### config.mk
export PLATFORM = ihp-sg13g2
export DESIGN_NAME = dut_stim_sequencer
export DESIGN_NICKNAME = d
export VERILOG_FILES = /design/src/rtl/stim_seq_pkg.sv /design/src/rtl/sig_misr.sv /design/src/rtl/dut_stim_sequencer.sv
export SDC_FILE = /design/constraint.sdc
export NUM_CORES = 2
export LEC_CHECK = 0
export BUFFER_PORTS_ARGS = -buffer_cell sg13g2_buf_4
export CORE_MARGIN = 17
export CORE_UTILIZATION = 45
export CTS_BUF_LIST = sg13g2_buf_4 sg13g2_buf_8
export DETAILED_ROUTE_END_ITERATION = 6
export GPL_TIMING_DRIVEN = 0
export HOLD_SLACK_MARGIN = 0.05
export PLACE_DENSITY = 0.68
export SYNTH_ARGS = -nofsm -noshare
export SYNTH_HDL_FRONTEND = slang
export SYNTH_SLANG_ARGS = --single-unit
### constraint.sdc
create_clock -name clk -period 23.7 [get_ports clk]
set_input_delay 1.185 -clock clk [delete_from_list [all_inputs] [get_ports clk]]
set_output_delay 1.185 -clock clk [all_outputs]
set_load 0.03 [all_outputs]
### src/rtl/stim_seq_pkg.sv
// stim_seq_pkg: shared constants, LCG step and FSM state type for the stimulus sequencer
package stim_seq_pkg;
  localparam logic [31:0] LCG_MUL = 32'h41C6_4E6D;
  localparam logic [31:0] LCG_INC = 32'h0000_3039;
  localparam logic [31:0] MISR_TAPS = 32'h8020_0003;
  typedef enum logic [1:0] {IDLE, RESET, RUN, DONE} state_e;
  function automatic logic [31:0] lcg_step(input logic [31:0] s);
    return s * LCG_MUL + LCG_INC;
  endfunction
endpackage

### src/rtl/sig_misr.sv
// sig_misr: folds a wide response into 32 bits and compacts it into a MISR signature
module sig_misr
  import stim_seq_pkg::*;
#(
  parameter int OUT_W = 159
) (
  input  logic             clk,
  input  logic             rst_n,
  input  logic             clr_i,
  input  logic             en_i,
  input  logic [OUT_W-1:0] data_i,
  output logic [31:0]      sig_o
);
  logic [31:0] fold, sig_d, sig_q;
  always_comb begin
    fold = '0;
    for (int i = 0; i < OUT_W; i++) fold[i[4:0]] = fold[i[4:0]] ^ data_i[i];
  end
  assign sig_d = clr_i ? '0 : en_i ? {sig_q[30:0], ^(sig_q & MISR_TAPS)} ^ fold : sig_q;
  always_ff @(posedge clk or negedge rst_n)
    if (!rst_n) sig_q <= '0;
    else sig_q <= sig_d;
  assign sig_o = sig_q;
endmodule

### src/rtl/dut_stim_sequencer.sv
// dut_stim_sequencer: drives DUT reset and LCG stimulus, counts vectors and signs the responses
module dut_stim_sequencer
  import stim_seq_pkg::*;
#(
  parameter int IN_W       = 135,
  parameter int OUT_W      = 159,
  parameter int RST_CYCLES = 2,
  parameter int CNT_W      = 32
) (
  input  logic             clk,
  input  logic             rst_n,
  input  logic             start,
  input  logic             abort,
  input  logic [31:0]      seed,
  input  logic [CNT_W-1:0] cycles,
  output logic             dut_rst_n,
  output logic [IN_W-1:0]  in_flat,
  input  logic [OUT_W-1:0] out_flat,
  output logic             busy,
  output logic             done,
  output logic [CNT_W-1:0] cyc_count,
  output logic [31:0]      signature
);
  localparam int RCW = $clog2(RST_CYCLES + 1);
  state_e           state_q;
  logic [31:0]      lcg_q, lcg_d;
  logic [IN_W-1:0]  vec, in_flat_q;
  logic [CNT_W-1:0] cycles_q, cnt_q;
  logic [RCW-1:0]   rcnt_q;
  logic             dut_rst_n_q, busy_q, done_q, take, last_rst, last_run;
  assign take     = state_q == IDLE && start;
  assign last_rst = rcnt_q == RCW'(RST_CYCLES - 1);
  assign last_run = cnt_q + CNT_W'(1) == cycles_q;
  // In IDLE the builder chains from seed so the first vector is ready on the start edge.
  always_comb begin
    lcg_d = state_q == IDLE ? seed : lcg_q;
    vec   = '0;
    for (int i = 0; i < IN_W; i++) begin
      if (i[4:0] == 5'd0) lcg_d = lcg_step(lcg_d);
      vec[i] = lcg_d[i[4:0]];
    end
  end
  always_ff @(posedge clk or negedge rst_n)
    if (!rst_n) begin
      state_q     <= IDLE;
      lcg_q       <= '0;
      in_flat_q   <= '0;
      cycles_q    <= '0;
      cnt_q       <= '0;
      rcnt_q      <= '0;
      dut_rst_n_q <= 1'b0;
      busy_q      <= 1'b0;
      done_q      <= 1'b0;
    end else begin
      done_q <= 1'b0;
      case (state_q)
        IDLE: if (start) begin
          state_q   <= RESET;
          lcg_q     <= lcg_d;
          in_flat_q <= vec;
          cycles_q  <= cycles;
          cnt_q     <= '0;
          rcnt_q    <= '0;
          busy_q    <= 1'b1;
        end
        RESET: if (abort) begin
          state_q <= IDLE;
          busy_q  <= 1'b0;
        end else if (last_rst) begin
          state_q     <= cycles_q == '0 ? DONE : RUN;
          dut_rst_n_q <= cycles_q != '0;
          busy_q      <= cycles_q != '0;
          done_q      <= cycles_q == '0;
        end else rcnt_q <= rcnt_q + RCW'(1);
        RUN: if (abort) begin
          state_q     <= IDLE;
          busy_q      <= 1'b0;
          dut_rst_n_q <= 1'b0;
        end else begin
          lcg_q     <= lcg_d;
          in_flat_q <= vec;
          cnt_q     <= cnt_q + CNT_W'(1);
          if (last_run) begin
            state_q <= DONE;
            busy_q  <= 1'b0;
            done_q  <= 1'b1;
          end
        end
        DONE: begin
          state_q     <= IDLE;
          dut_rst_n_q <= 1'b0;
        end
        default: state_q <= IDLE;
      endcase
    end
  sig_misr #(.OUT_W(OUT_W)) u_misr (
    .clk   (clk),
    .rst_n (rst_n),
    .clr_i (take),
    .en_i  (state_q == RUN && !abort),
    .data_i(out_flat),
    .sig_o (signature)
  );
  assign dut_rst_n = dut_rst_n_q;
  assign in_flat   = in_flat_q;
  assign busy      = busy_q;
  assign done      = done_q;
  assign cyc_count = cnt_q;
endmodule

==> metrics <==
status=finished, violations left; violated checks=max-fanout violations; DR vias=96700; dpl ws=4.23 ns; GR Util All Layers=15.4%; global-route wire length before repair=674000 µm; die area=378000 µm²; clk sinks=259; initial antenna violation count=7; Ports=429; Reg2Reg Depth=108; FMAX=50.5 MHz; top-area cell type share of the netlist area=21.4%; post-route ant nets=0; syn_nets=14100; row cnt=153; Root Driver=buf_8; Synth Register Bits=259; post-synthesis cell count=13900; Slew @ Worst Pin=1.06 ns; post-synthesis compound-gate area fraction=21.6%; most used cell, CP=xnor2_1; GRT Residual Overflow=0; number of global-route vias before repair=90000; TritonCTS clock tree=built; Multi-input gate area=119000 µm²; RSZ-0062 raised after global routing=no; yosys warns=1; Rel. slew slack=57.7%; most used flip-flop cell after synthesis=dfrbpq_1; top cell type by total area after synthesis=xnor2_1; CP peak stage delay=0.69 ns; synthesized cell area=152000 µm²; hold crit path type=reg -> reg; Via density=6.47; Simple-Gate Fraction of Synth Area=26.3%; routed wire length=470000 µm; Max Buffers Root-to-Sink=3; Seq/Total Area, Yosys=8.37%; Post-CTS Hold Fix Bufs=0; Clock Pin Slew Worst Setup and Hold Paths=0.04 ns; pin count of the biggest net entering global routing=9; CP Launch Type=register; worst path bufs/invs=44; multiplexer share of the synthesized area=4.12%; # H-tree levels=3; WP data arrival=20.05 ns; Reg area=12700 µm²; Max Transition Viols Final=0; largest family of logic cells by synthesized area=XOR/XNOR gates; n_taps=0; final RePlAce weighted congestion=0.597; # setup viols final=0; Initial Utilization=45.2%; Worst path depth=108; Hold Violations, Final=0; core box area=335000 µm²; Period Utilization, post-route=83.6%; WL per Instance=31.5 µm; number of I/O port buffers=409; count of cell types in the netlist=45; Fillers=21600; CP required=23.94 ns; Clock Skews=0.0298 ns; CTS buffer count=45; Synth Area per Inst=10.9 µm²; drc violations=0; setup TNS=0 ns; max-fanout violation count=1; final net count=15100; crit path time final=19.81 ns; Layout area overhead=7.63%; Critical Path End Type=register; ratio of cells with drive above 1 in the final layout=7.83%; die width=615 µm; Die H=615 µm; crit-path max FO=8; PostCTS Resize Cnt=0; CP Class=reg -> reg; worst setup margin=3.89 ns; Top delay family on crit path=XOR/XNOR gates; Clock Latency Late Sink=0.40 ns; Post-CTS Setup Inserts=0; slowest CP cell=xnor2_1; post-synthesis xor/xnor area fraction=26.8%; worst hold stages=2; synth top area cells=xnor2_1, dfrbpq_1, o21ai_1, nand2_1, a21oi_1; drt initial violations=8145; HPWL after DPL=401000 µm; Max-Cap Viols=0; total iterations of the first detailed-routing run=6
[layout by cell type, fill, tap and decap left out, drive strengths merged, types with 238 or more instances in the layout]
cell type,instances
nand3,308
nor2,1321
a22oi,304
dfrbpq,259
o21ai,1387
and2,322
a21oi,1090
inv,509
a21o,324
nand2b,362
buf,2941
nor3,275
xnor2,2235
xor2,561
mux2,342
nand2,1408
nor2b,238
[through the flow]
| step | cells | utilization [%] | cell area, µm² | hold WS (ns) |
|---|---|---|---|---|
| 3_5_place_dp | 14900 | 48.3 | 162000 | 0.278 |
| 5_1_grt | 14900 | 48.7 | 163000 | 0.297 |
| 3_3_place_gp | 14300 | 47.0 | 158000 | 0.274 |
| 4_1_cts | 14900 | 48.7 | 163000 | 0.287 |
| 6_report | 14900 | 48.7 | 163000 | 0.284 |
| 2_1_floorplan | 13900 | - | 152000 | 0.261 |
[Yosys cell counts (69+ instances only)]
cell type,instances
xnor2_1,2235
nand3_1,308
nor3_1,264
a21o_1,323
a22oi_1,304
buf_1,1277
or3_1,69
and2_1,322
nor2b_1,234
a21oi_1,1059
inv_1,486
xor2_1,561
buf_4,151
nand2_1,1398
a221oi_1,187
nand2b_1,360
buf_2,384
dfrbpq_1,259
or2_1,211
nor2_1,1307
o21ai_1,1387
mux2_1,341
[path summary, 6_finish.rpt]
path | startpoint | to | slack (ns)
max in group asynchronous | rst_n | cyc_count[5] | 20.63
worst min-delay path | in_flat[48] | in_flat[48] | 0.28
worst max register to register | state_q[0] | lcg_q[31] | 3.89
worst min register to register | in_flat[48] | in_flat[48] | 0.28
worst max-delay path | state_q[0] | lcg_q[31] | 3.89
min in group asynchronous | rst_n | lcg_q[9] | 1.41
[cell type report]
cell class                 instances  area share (%)
timing repair buffer            1008            6.30
inverter                         497            1.67
antenna                            2         0.00667
multi-input combinational      11200            73.2
buffer                          1884            10.3
clock buffer                      50           0.723
clock inverter                    12          0.0578
sequential                       259            7.77
[state kept, by name, summed over array words and instances, names as in the netlist]
signal,flops
state_q,2
lcg_q,31
u_misr.sig_o,32
done,1
in_flat,125
cycles_q,32
cyc_count,32
busy,1
rcnt_q,2
dut_rst_n,1
[routing by layer]
metal	wire [µm]	share of wire [%]	global-route usage, %	vias up
Metal5	10500	2.2	0.861	-
Metal4	51000	11	2.63	615
Metal3	209000	44	25.4	5155
Metal2	200000	42	33.5	43600
Metal1	-	-	-	47300
[worst reg2reg max path: cells and delay by family (launching register included)]
kind	cells	stage delay (ns)
multiplexers	1	0.15
XOR/XNOR	43	8.38
AND/OR/NAND/NOR	14	1.76
AO/OA/AOI/OAI	6	0.84
buffers and inverters	44	8.32
flip-flops	1	0.22
[cell families after synthesis]
logic type / Yosys count
and+or+nand+nor: 4793
AOI/OAI and AO/OA: 3292
xor gates and xnor gates: 2796
buffers and inverters: 2381
muxes: 343
DFF: 259
Power is left out: the tool's default activity adds up to more than one toggle a clock period on the data nets, which glitch-free logic cannot reach.
